<file path="config.mk">
export PLATFORM = asap7
export DESIGN_NAME = pc_return_stack_flat
export DESIGN_NICKNAME = d
export VERILOG_FILES = /design/src/rtl/pc_return_stack_if.sv /design/src/rtl/pc_return_stack.sv /design/src/flat_wrapper.sv
export SDC_FILE = /design/constraint.sdc
export NUM_CORES = 1
export LEC_CHECK = 0
export ABC_AREA = 1
export BUFFER_PORTS_ARGS = -buffer_cell BUFx2_ASAP7_75t_R
export CORE_ASPECT_RATIO = 1.5
export CORE_MARGIN = 2
export CORE_UTILIZATION = 25
export CORNER = WC
export DETAILED_ROUTE_END_ITERATION = 10
export PLACE_DENSITY = 0.45
export SYNTH_ARGS = -nofsm -noshare
export SYNTH_HDL_FRONTEND = slang
export SYNTH_SLANG_ARGS = --single-unit
</file>
<file path="constraint.sdc">
# times in ps, capacitances in fF
create_clock -name clk -period 950 [get_ports clk]
set_clock_uncertainty 15 [all_clocks]
set_input_delay 285 -clock clk [delete_from_list [all_inputs] [get_ports clk]]
set_output_delay 285 -clock clk [all_outputs]
set_load 5 [all_outputs]
</file>
<file path="src/rtl/pc_return_stack_if.sv">
// Bus between the instruction control stage and the PC / return stack.
// The control stage is the master: it drives the enable and strobes and
// observes the fetch address and stack status.
interface pc_return_stack_if #(
    parameter int ADDR_W = 8,
    parameter int DEPTH  = 8
);
    localparam int CNT_W = $clog2(DEPTH) + 1;

    logic              en;
    logic              jump;
    logic              ret;
    logic              push;
    logic [ADDR_W-1:0] target;
    logic [ADDR_W-1:0] pc;
    logic [CNT_W-1:0]  depth;
    logic [ADDR_W-1:0] tos;
    logic              ovf;
    logic              unf;

    modport master (
        output en, jump, ret, push, target,
        input  pc, depth, tos, ovf, unf
    );

    modport slave (
        input  en, jump, ret, push, target,
        output pc, depth, tos, ovf, unf
    );
endinterface

</file>
<file path="src/rtl/pc_return_stack.sv">
// Program counter with an integrated hardware call/return stack.
// One action per enabled cycle; ret outranks call, call outranks plain
// jump, plain jump outranks push-only, otherwise the PC just increments.
// Overflow and underflow flags are sticky until reset.
module pc_return_stack #(
    parameter int ADDR_W = 8,
    parameter int DEPTH  = 8
) (
    input  logic             clk,
    input  logic             rst,
    pc_return_stack_if.slave bus
);
    localparam int PTR_W = $clog2(DEPTH);
    localparam int CNT_W = PTR_W + 1;

    logic [ADDR_W-1:0] pc_q, pc_d;
    logic [CNT_W-1:0]  depth_q, depth_d;
    logic              ovf_q, ovf_d;
    logic              unf_q, unf_d;
    logic [ADDR_W-1:0] stack_q [DEPTH];

    logic [ADDR_W-1:0] pcInc;
    logic [PTR_W-1:0]  wrIdx;
    logic [PTR_W-1:0]  topIdx;
    logic              stackEmpty;
    logic              stackFull;
    logic              stackWrEn;

    // The return address is pc+1 wrapped to the address width; the write
    // slot is the current depth and the top entry sits one below it.
    // When the stack is full the low depth bits are zero, so topIdx still
    // wraps around to DEPTH-1 correctly.
    assign pcInc      = pc_q + ADDR_W'(1);
    assign wrIdx      = depth_q[PTR_W-1:0];
    assign topIdx     = depth_q[PTR_W-1:0] - PTR_W'(1);
    assign stackEmpty = (depth_q == '0);
    assign stackFull  = (depth_q == CNT_W'(DEPTH));

    // Select the single action for this cycle and form the next state.
    always_comb begin
        pc_d      = pc_q;
        depth_d   = depth_q;
        ovf_d     = ovf_q;
        unf_d     = unf_q;
        stackWrEn = 1'b0;
        if (bus.en) begin
            if (bus.ret) begin
                if (stackEmpty) begin
                    pc_d  = pcInc;
                    unf_d = 1'b1;
                end else begin
                    pc_d    = stack_q[topIdx];
                    depth_d = depth_q - CNT_W'(1);
                end
            end else if (bus.push) begin
                pc_d = bus.jump ? bus.target : pcInc;
                if (stackFull) begin
                    ovf_d = 1'b1;
                end else begin
                    stackWrEn = 1'b1;
                    depth_d   = depth_q + CNT_W'(1);
                end
            end else if (bus.jump) begin
                pc_d = bus.target;
            end else begin
                pc_d = pcInc;
            end
        end
    end

    // Control registers with synchronous reset overriding enable and strobes.
    always_ff @(posedge clk) begin
        if (rst) begin
            pc_q    <= '0;
            depth_q <= '0;
            ovf_q   <= 1'b0;
            unf_q   <= 1'b0;
        end else begin
            pc_q    <= pc_d;
            depth_q <= depth_d;
            ovf_q   <= ovf_d;
            unf_q   <= unf_d;
        end
    end

    // Stack storage needs no reset; a push coinciding with reset is dropped.
    always_ff @(posedge clk) begin
        if (!rst && stackWrEn) begin
            stack_q[wrIdx] <= pcInc;
        end
    end

    assign bus.pc    = pc_q;
    assign bus.depth = depth_q;
    assign bus.tos   = stackEmpty ? '0 : stack_q[topIdx];
    assign bus.ovf   = ovf_q;
    assign bus.unf   = unf_q;
endmodule

</file>
<file path="src/flat_wrapper.sv">
// flat-port wrapper written by rule: the top's interface ports become plain ports
module pc_return_stack_flat 
#(
    parameter int ADDR_W = 8,
    parameter int DEPTH  = 8
)
  (clk, rst, bus_en, bus_jump, bus_ret, bus_push, bus_target, bus_pc, bus_depth, bus_tos, bus_ovf, bus_unf);
  pc_return_stack_if #(.ADDR_W(ADDR_W), .DEPTH(DEPTH)) bus_i ();
  input  logic clk;
  input  logic rst;
  input wire logic [$bits(bus_i.en)-1:0] bus_en;
  input wire logic [$bits(bus_i.jump)-1:0] bus_jump;
  input wire logic [$bits(bus_i.ret)-1:0] bus_ret;
  input wire logic [$bits(bus_i.push)-1:0] bus_push;
  input wire logic [$bits(bus_i.target)-1:0] bus_target;
  output wire logic [$bits(bus_i.pc)-1:0] bus_pc;
  output wire logic [$bits(bus_i.depth)-1:0] bus_depth;
  output wire logic [$bits(bus_i.tos)-1:0] bus_tos;
  output wire logic [$bits(bus_i.ovf)-1:0] bus_ovf;
  output wire logic [$bits(bus_i.unf)-1:0] bus_unf;
  assign bus_i.en = bus_en;
  assign bus_i.jump = bus_jump;
  assign bus_i.ret = bus_ret;
  assign bus_i.push = bus_push;
  assign bus_i.target = bus_target;
  assign bus_pc = bus_i.pc;
  assign bus_depth = bus_i.depth;
  assign bus_tos = bus_i.tos;
  assign bus_ovf = bus_i.ovf;
  assign bus_unf = bus_i.unf;
  pc_return_stack #(.ADDR_W(ADDR_W), .DEPTH(DEPTH)) u_core (.clk(clk), .rst(rst), .bus(bus_i));
endmodule
</file>
# After elaboration in Yosys (flattened, before gate mapping)
# Memory sizes are Yosys's and may differ from the RTL's.
# Index checks and enable logic that the tools add are counted.
# Widths: inputs -> output; s select.
# classes
n_mux,14
reduce_logical,7
add_sub_neg,4
eq_ne,3
bitwise_logic,1
# ops
cell,n
$mux 8,4
$mux 4,4
$add 8x1->8 const B,1
$reduce_and 4->1,2
$mux 1,6
$add 4x1->4 const B,1
$eq 4x4->1 const B,1
$logic_not 4->1,1
$ne 2x2->1 const B,2
$sub 4x1->4 const B,1
$reduce_and 3->1,1
$sub 3x1->3 const B,1
$reduce_bool 2->1,1
$logic_and 1x1->1,1
$logic_not 1->1,1
$not 1->1,1
# word_totals
mem_count,1
mem_bits_rw,64
input_bits,14
elab_cells,34
output_inout_bits,22
reg_bits,14
# memory_table
name,depth,width,rd,rd_clocked_by_memory_dff,wr,line,source
u_core.stack_q,8,8,1,0,1,pc_return_stack.sv:20,logic [ADDR_W-1:0] stack_q [DEPTH];

# Logic depth before layout (Yosys ltp)
# Gate-level depths: netlist (run 1).
# depth
depth_word,8
mapped_depth,9
depth_no_buf,8

# Worst setup path before layout (run 1)
# OpenSTA, ideal clock, no wires.
# synth_path
path_type,register to output
from,register u_core.depth_q[0] (netlist: u_core.bus.depth[0])
to,output bus_tos[3]
path_buffers,2
t_arrival_ps,394.4
path_stages_with_launch,9
setup_slack_ps,255.6
cell_sequence,DFFHQNx1 > BUFx6f > NOR2x1 > BUFx2 > INVx2 > NOR2x1 > AOI21x1 > AOI21x1 > AND2x2
# synth_between
elab_chain_cells,3
word_cells_on_any_way,4
classes_between,add/sub (1); mux (1); reduce/logical (1); memory (1)
# synth_rtl
item,line,source
from (decl),pc_return_stack.sv:17,"logic [CNT_W-1:0] depth_q, depth_d;"
from (signal assigned),pc_return_stack.sv:80,depth_q <= depth_d;
$sub 3x1->3,pc_return_stack.sv:35,assign topIdx = depth_q[PTR_W-1:0] - PTR_W'(1);
$mem_v2 8x8,-,
$mux 8 *,pc_return_stack.sv:95,assign bus.tos = stackEmpty ? '0 : stack_q[topIdx];
to (decl),flat_wrapper.sv:18,output wire logic [$bits(bus_i.tos)-1:0] bus_tos;
# Every way passes the cells marked *; elsewhere a longest branch is shown, timed or not.

# Worst setup path after layout (run 1)
# layout_path
from,register u_core.depth_q[1] (netlist: u_core.bus.depth[1])
to,output bus_tos[0]
# The elaborated chain is that of the path after synthesis.

==> metrics, run 1 <==
outcome complete, no violations; Total Die Area 438 um^2; Num CTS Buffers 9; Crit path arrival time 588 ps; Rel. slew slack 0.199; H-Tree Level Count 3; setup_tns 0 ps; later-pin clock latency in the skew report 98 ps; RSZ-0062 raised after global routing no; antenna fix cells 0; count leader, synth DFFHQNx1; Multi-input gate area 43.1 um^2; via count 4,855; CP required 650 ps; worst vdd ir 0.000824 V; vias in the first global route 4,528; Seq/Total Area, Yosys 0.320; Area growth syn-to-layout 12.1%; synthesized area 71.2 um^2; final core occ 0.287; CTS max path bufs 2; DRT Pass-1 Iters 3; Cell variety after synth 29; max_cap viols 0; synth top area cells DFFHQNx1 (32%), NAND3x1 (11%), AOI21x1 (9.7%); Residual DRC 0; Tcrit/Tclk final 0.934; average size of a mapped cell 0.126 um^2; cts hold-fix bufs 0; Post-synth ARST share 0; critical path class reg -> out; Wirelength per Cell 2.34 um; # Post-CTS Setup Buffers 0; CP Max Fanout 10; Final Worst Setup Slack 62.5 ps; core area 278 um^2; # setup viols final 0; Yosys top cell by area DFFHQNx1; Worst Setup End Kind output port; Detailed Route WL 1760 um; Leak 849 nW; Post-synth top cells DFFHQNx1 (78), NAND2x1 (71), AOI21x1 (59); DR vias/cell 6.47; clock sinks 78; first-pass GRT wire length 2640 um; GR Util All Layers 0.0486; fin nets 610; root buf cell BUFx4; pin count of the biggest net entering global routing 34; fillers 1,296; Crit Reg-Reg Startpoint u_core.bus.depth[0]$_SDFFE_PP0P_; Fin. Hold Viols 0; post-synth net total 580; GP Congestion 0.543; FMAX 1130 MHz; CTS tree done; DP HPWL 1380 um; Primary FF master, synth DFFHQNx1; Yosys reg bits 78; crit path from u_core.bus.depth[1]$_SDFFE_PP0P_; Detailed Route Iter0 Violations 59; share of cells above drive strength 1 0.178; clock-pin slew on the worst setup and hold paths 39 ps; Core Rows 75; Register Area 22.8 um^2; worst-margin pin slew 256 ps; post-synth top area share 0.320; # port buffers 35; Gate Count Post-Synth 565; post-route minimum period 888 ps; die height 24.7 um; Initial Utilization 0.256; GR Overflow Total 0; startpoint types flip-flop; Max Slew Vio Count 0; CTS resizes 0; Hold Path Class reg -> reg; WHS 77.1 ps; HP Start u_core.stack_q[7][0]$_DFFE_PP_; width of the die 17.8 um; I/O pin cnt 36; Power per Cell Area 3710 nW/um^2; pre-CTS setup slack 168 ps; DRT antenna net count 0; yosys warns 1
per-layer routing:
metal	track usage	wire length, um	vias to the layer above
M7	0	0	-
M6	0	0	0
M5	0.0168	52	0
M4	0.0125	76	28
M3	0.109	961	144
M2	0.0954	665	2755
M1	-	-	1928
metrics by stage:
step	area (um^2)	total power, W	cells
finish	79.8	0.000296	750
CTS	79.8	0.000298	750
detailed placement	76.8	0.000222	734
global route	79.8	0.000306	750
floorplan	71.2	0.000204	565
global placement	76.8	0.000222	734
final timing paths:
kind	to	slack, ps	depth (start not counted)
max	bus_tos[0]	62	8
max reg2reg	u_core.stack_q[3][4]$_DFFE_PP_	314	8
min	u_core.stack_q[7][0]$_DFFE_PP_	77	2
min reg2reg	u_core.stack_q[7][0]$_DFFE_PP_	77	2
area by class of cell:
class / instances / share of cell area
tap: 150 / 0.0548
sequential: 78 / 0.285
multi-input combinational: 394 / 0.540
clock buffer: 16 / 0.0371
timing repair buffer: 51 / 0.0482
inverter: 61 / 0.0344
cell usage in the layout (no fill, tap or decap), types with 3 or more instances in the layout:
master,instances
AND2x2,10
AND3x1,26
AO21x1,49
AOI21x1,59
AOI22x1,14
BUFx10,3
BUFx2,48
BUFx24,3
BUFx4,9
DFFHQNx1,77
INVx1,58
NAND2x1,71
NAND2x2,3
NAND3x1,49
NOR2x1,57
OA21x2,10
OAI21x1,21
OAI22x1,6
XOR2x2,7
cells by family (layout without fill, tap and decap cells):
logic type	after synthesis	after routing	share of synthesized area
adders and majority gates	1	1	0.00287
and+or+nand+nor	224	224	0.335
buffers and inverters	93	128	0.0748
xor gates and xnor gates	7	7	0.0158
AOI/OAI and AO/OA	162	162	0.252
DFF	78	78	0.320
worst max-delay path: stages, from the launching register on:
cell and delay [ps]:
DFFHQNx1 142, BUFx2 91, INVx1 30, BUFx2 53, OA21x2 37, OAI21x1 22
AOI21x1 26, AND2x2 42, BUFx2 41
state kept, by name (all words and copies together), names as in the netlist:
name / flops
u_core.stack_q: 64
u_core.bus.depth: 4
u_core.bus.pc: 8
u_core.bus.unf: 1
u_core.bus.ovf: 1
power breakdown:
part           switching (W)  internal [W]
sequential         0.0000124      0.000106
clock              0.0000283     0.0000498
combinational      0.0000630     0.0000355
total               0.000104      0.000191
Note: power is estimated with default switching activity, not from simulation.
==> inputs of run 2 (changes only) <==
--- a/config.mk
+++ b/config.mk
@@ -9,10 +9,10 @@
 export BUFFER_PORTS_ARGS = -buffer_cell BUFx2_ASAP7_75t_R
 export CORE_ASPECT_RATIO = 1.5
 export CORE_MARGIN = 2
-export CORE_UTILIZATION = 25
+export CORE_UTILIZATION = 66
 export CORNER = WC
 export DETAILED_ROUTE_END_ITERATION = 10
-export PLACE_DENSITY = 0.45
+export PLACE_DENSITY = 0.91
 export SYNTH_ARGS = -nofsm -noshare
 export SYNTH_HDL_FRONTEND = slang
 export SYNTH_SLANG_ARGS = --single-unit
==> metrics, run 2 (synthesis results as in run 1) <==
outcome complete, no violations; crit path from u_core.bus.depth[0]$_SDFFE_PP0P_; H-Tree Level Count 3; pin count of the biggest net entering global routing 33; FMAX 1080 MHz; CTS max path bufs 2; Detailed Route Iter0 Violations 73; Largest register FFs 64; CP Max Fanout 20; CP required 650 ps; Detailed Route WL 1510 um; P_int 0.000180 W; CTS resizes 0; I/O pin cnt 36; startpoint types flip-flop; Flop pwr share 0.424; Fin. Hold Viols 0; Leak 829 nW; M4 wire length 143 um; GP Congestion 0.641; fin nets 606; Hold Path Class reg -> reg; sw power 0.000102 W; Crit Reg-Reg Startpoint u_core.bus.depth[0]$_SDFFE_PP0P_; clock sinks 78; first-pass GRT wire length 2400 um; pre-CTS setup slack 148 ps; RSZ-0062 raised after global routing no; CTS tree done; root buf cell BUFx4; Worst Setup End Kind output port; share of cells above drive strength 1 0.173; Num CTS Buffers 9; switching share of power 0.361; width of the die 12.5 um; M2 wire length 472 um; most common cell after layout, fill and taps aside DFFHQNx1; worst-margin pin slew 249 ps; Area growth syn-to-layout 8.52%; Total Die Area 209 um^2; CP max stage delay 176 ps; Tcrit/Tclk final 0.970; DRT antenna net count 0; Initial Utilization 0.680; antenna fix cells 0; later-pin clock latency in the skew report 95 ps; core area 105 um^2; DP HPWL 1160 um; GR Util All Layers 0.0907; DRT Pass-1 Iters 4; post-route minimum period 922 ps; critical path class reg -> out; # setup viols final 0; via count 4,877; HP Start u_core.stack_q[2][6]$_DFFE_PP_; Max Slew Vio Count 0; Top reg by flops u_core.stack_q; max_cap viols 0; Wirelength per Cell 2.20 um; Final Worst Setup Slack 28.2 ps; die height 16.7 um; GR Overflow Total 0; Core Rows 46; most frequent cells in the layout DFFHQNx1 (77), NAND2x1 (71), AOI21x1 (59); Power per Cell Area 3670 nW/um^2; Crit path arrival time 622 ps; cts hold-fix bufs 0; clock-pin slew on the worst setup and hold paths 38 ps; Comb power frac 0.342; crit path cell chain AOI21x1, INVx1, NAND2x2, INVx1, NAND3x1, AND2x2, BUFx2; CP max stage cell DFFHQNx2; Rel. slew slack 0.220; most used cell, CP INVx1; clock share of power 0.234; # port buffers 35; # Post-CTS Setup Buffers 0; worst vdd ir 0.000995 V; vias in the first global route 4,742; Residual DRC 0; WL M3 830 um; setup_tns 0 ps; DR vias/cell 7.09
## run 2: cell types whose count changed in the layout (fill, tap and decap cells not counted), sizes merged
cell	delta
INV	+2
BUF	-6
## run 2: area by class of cell
type | instances | area, um^2
Clock buffer | 14 | 2.32
Sequential cell | 78 | 22.8
Multi-Input combinational cell | 394 | 43.1
Timing Repair Buffer | 47 | 3.48
Inverter | 61 | 2.74
Clock inverter | 2 | 0.146
Fill cell | 524 | 27.4
Tap cell | 92 | 2.68
## run 2: metal layers
metal	vias up	share of wire	track usage
M1	1921	-	-
M7	-	0	0
M5	0	0.044	0.0327
M3	266	0.55	0.201
M2	2635	0.31	0.175
M6	0	0	0
M4	55	0.094	0.0264
## run 2: path summary, 6_finish.rpt
check,endpoint,slack (ps),depth (start not counted)
max reg2reg,u_core.stack_q[7][6]$_DFFE_PP_,259,8
min reg2reg,u_core.stack_q[2][6]$_DFFE_PP_,81,2
max,bus_tos[3],28,7
min,u_core.stack_q[2][6]$_DFFE_PP_,81,2
## run 2: power by group through the flow
stage                     clock (W)  combinational, W  sequential, W
final                     0.0000663         0.0000970       0.000120
after global routing      0.0000687          0.000101       0.000121
after CTS                 0.0000662         0.0000970       0.000120
after detailed placement          0         0.0000964       0.000123
after global placement            0         0.0000948       0.000123
after floorplan                   0         0.0000859       0.000119
## run 2: worst max-delay path: cells and delay by family, from the launching register on
| family | cells | cell delay (ps) |
|---|---|---|
| flops | 1 | 176 |
| simple gates | 3 | 146 |
| compound gates | 1 | 63 |
| buf+inv | 3 | 137 |
## run 2: per-stage QoR
step / utilization / area (um^2) / instances / total power, W / hold slack (ps)
4_1_cts: 0.738 / 77.2 / 688 / 0.000283 / 79.9
3_5_place_dp: 0.715 / 74.8 / 672 / 0.000220 / 78.9
3_3_place_gp: 0.715 / 74.8 / 672 / 0.000218 / 75.5
6_report: 0.738 / 77.2 / 688 / 0.000283 / 80.8
5_1_grt: 0.738 / 77.2 / 688 / 0.000291 / 83.9
2_1_floorplan: - / 71.2 / 565 / 0.000204 / 73.3
==> inputs of run 3 (changes only) <==
--- a/config.mk
+++ b/config.mk
@@ -7,7 +7,7 @@
 export LEC_CHECK = 0
 export ABC_AREA = 1
 export BUFFER_PORTS_ARGS = -buffer_cell BUFx2_ASAP7_75t_R
-export CORE_ASPECT_RATIO = 1.5
+export CORE_ASPECT_RATIO = 0.6
 export CORE_MARGIN = 2
 export CORE_UTILIZATION = 66
 export CORNER = WC
==> metrics, run 3 (synthesis results as in run 1) <==
outcome complete, no violations; Leak 830 nW; Rel. slew slack 0.283; Initial Utilization 0.681; most common cell after layout, fill and taps aside DFFHQNx1; clock-pin slew on the worst setup and hold paths 38 ps; Largest register FFs 64; Register Area 22.8 um^2; post-route minimum period 926 ps; WL M3 719 um; Detailed Route Iter0 Violations 202; Wirelength per Cell 2.43 um; Total Die Area 210 um^2; H-Tree Level Count 3; antenna fix cells 0; Fin. Hold Viols 0; FF-to-FF End u_core.stack_q[4][5]$_DFFE_PP_; Max Slew Vio Count 0; CP max stage cell DFFHQNx1; most frequent cells in the layout DFFHQNx1 (77), NAND2x1 (71), AOI21x1 (59); clock sinks 78; R2R cell count 9; core area 104 um^2; Detailed Route WL 1590 um; CTS max path bufs 2; CP bufs+invs 3; most used cell, CP INVx1; delay-heaviest family, CP flip-flops; cts hold-fix bufs 0; root buf cell BUFx4; CP required 650 ps; DR vias/cell 8.07; FMAX 1080 MHz; DRT antenna net count 0; I/O pin cnt 36; Power per Cell Area 3710 nW/um^2; fillers 486; crit path cell chain AOI21x1, INVx1, NAND2x2, INVx1, NAND3x1, AND2x2, BUFx2; RSZ-0062 raised after global routing no; Num CTS Buffers 9; pre-CTS setup slack 143 ps; # port buffers 35; Residual DRC 0; CTS resizes 0; Crit Reg-Reg Startpoint u_core.bus.depth[2]$_SDFFE_PP0P_; DRT Pass-1 Iters 4; Core Rows 29; Tcrit/Tclk final 0.974; via count 5,261; HP Start u_core.stack_q[7][3]$_DFFE_PP_; CP max stage delay 159 ps; die height 12.0 um; GR Util All Layers 0.0914; Hold Path Class reg -> reg; Crit path arrival time 626 ps; width of the die 17.4 um; M2 wire length 563 um; Final Worst Setup Slack 24.3 ps; Area growth syn-to-layout 6.99%; max_cap viols 0; first-pass GRT wire length 2490 um; Multi-input gate area 43.1 um^2; CTS tree done; Worst Setup End Kind output port; Top reg by flops u_core.stack_q; # setup viols final 0; reg2reg setup slack 260 ps; share of cells above drive strength 1 0.170; Power, Total 0.000282 W; setup_tns 0 ps; Hold Crit Depth 2; Hold Path End u_core.stack_q[7][3]$_DFFE_PP_; pin count of the biggest net entering global routing 32; # Post-CTS Setup Buffers 0; vias in the first global route 4,756; critical path class reg -> out; CP Max Fanout 11; startpoint types flip-flop; GP Congestion 0.585; worst-margin pin slew 230 ps; DP HPWL 1160 um; fin nets 605; M4 wire length 256 um; worst vdd ir 0.00141 V; GR Overflow Total 0; later-pin clock latency in the skew report 95 ps
run 3: worst max-delay path by stage:
| stage | end | slack [ps] | cells past startpoint | startpoint |
|---|---|---|---|---|
| 2_1_floorplan | bus_tos[3] | 256 | 8 | u_core.bus.depth[0]$_SDFFE_PP0P_ |
| 3_3_place_gp | bus_tos[0] | 153 | 7 | u_core.bus.depth[1]$_SDFFE_PP0P_ |
| 3_5_place_dp | bus_tos[0] | 143 | 7 | u_core.bus.depth[1]$_SDFFE_PP0P_ |
| 4_1_cts | bus_tos[0] | 36 | 7 | u_core.bus.depth[1]$_SDFFE_PP0P_ |
| 5_1_grt | bus_tos[0] | 9 | 7 | u_core.bus.depth[1]$_SDFFE_PP0P_ |
| 6_report | bus_tos[0] | 24 | 7 | u_core.bus.depth[1]$_SDFFE_PP0P_ |
run 3: worst register-to-register path: cells and delay by family, from the launching register on:
family / cells / stage delay (ps)
buf+inv: 3 / 238
flops: 1 / 106
simple gates: 5 / 244
compound gates: 1 / 68
run 3: cell type report:
cell class,instances,area share
clock buffer,15,0.0303
inverter,61,0.0360
multi-input combinational,394,0.566
sequential,78,0.299
tap,58,0.0222
timing repair buffer,46,0.0465
run 3: through the flow:
stage / std cells / utilization / hold WS, ps / area [um^2]
2_1_floorplan: 565 / - / 73.3 / 71.2
3_3_place_gp: 637 / 0.707 / 74.9 / 73.8
3_5_place_dp: 637 / 0.707 / 77.2 / 73.8
4_1_cts: 652 / 0.729 / 77.3 / 76.1
5_1_grt: 652 / 0.729 / 80.0 / 76.1
6_report: 652 / 0.729 / 77.6 / 76.1
run 3: per-layer routing:
layer  GRT usage  vias to the layer above
M1             -                     1917
M2         0.217                     2798
M3         0.170                      478
M4        0.0388                       66
M5        0.0182                        2
M6             0                        0
M7             0                        -
run 3: report_power, final:
group / switching (W) / internal (W) / total, W / leakage, nW
Combinational: 0.0000632 / 0.0000353 / 0.0000990 / 553
Sequential: 0.0000130 / 0.000106 / 0.000119 / 234
Clock: 0.0000269 / 0.0000370 / 0.0000640 / 43.6
Total: 0.000103 / 0.000178 / 0.000282 / 830
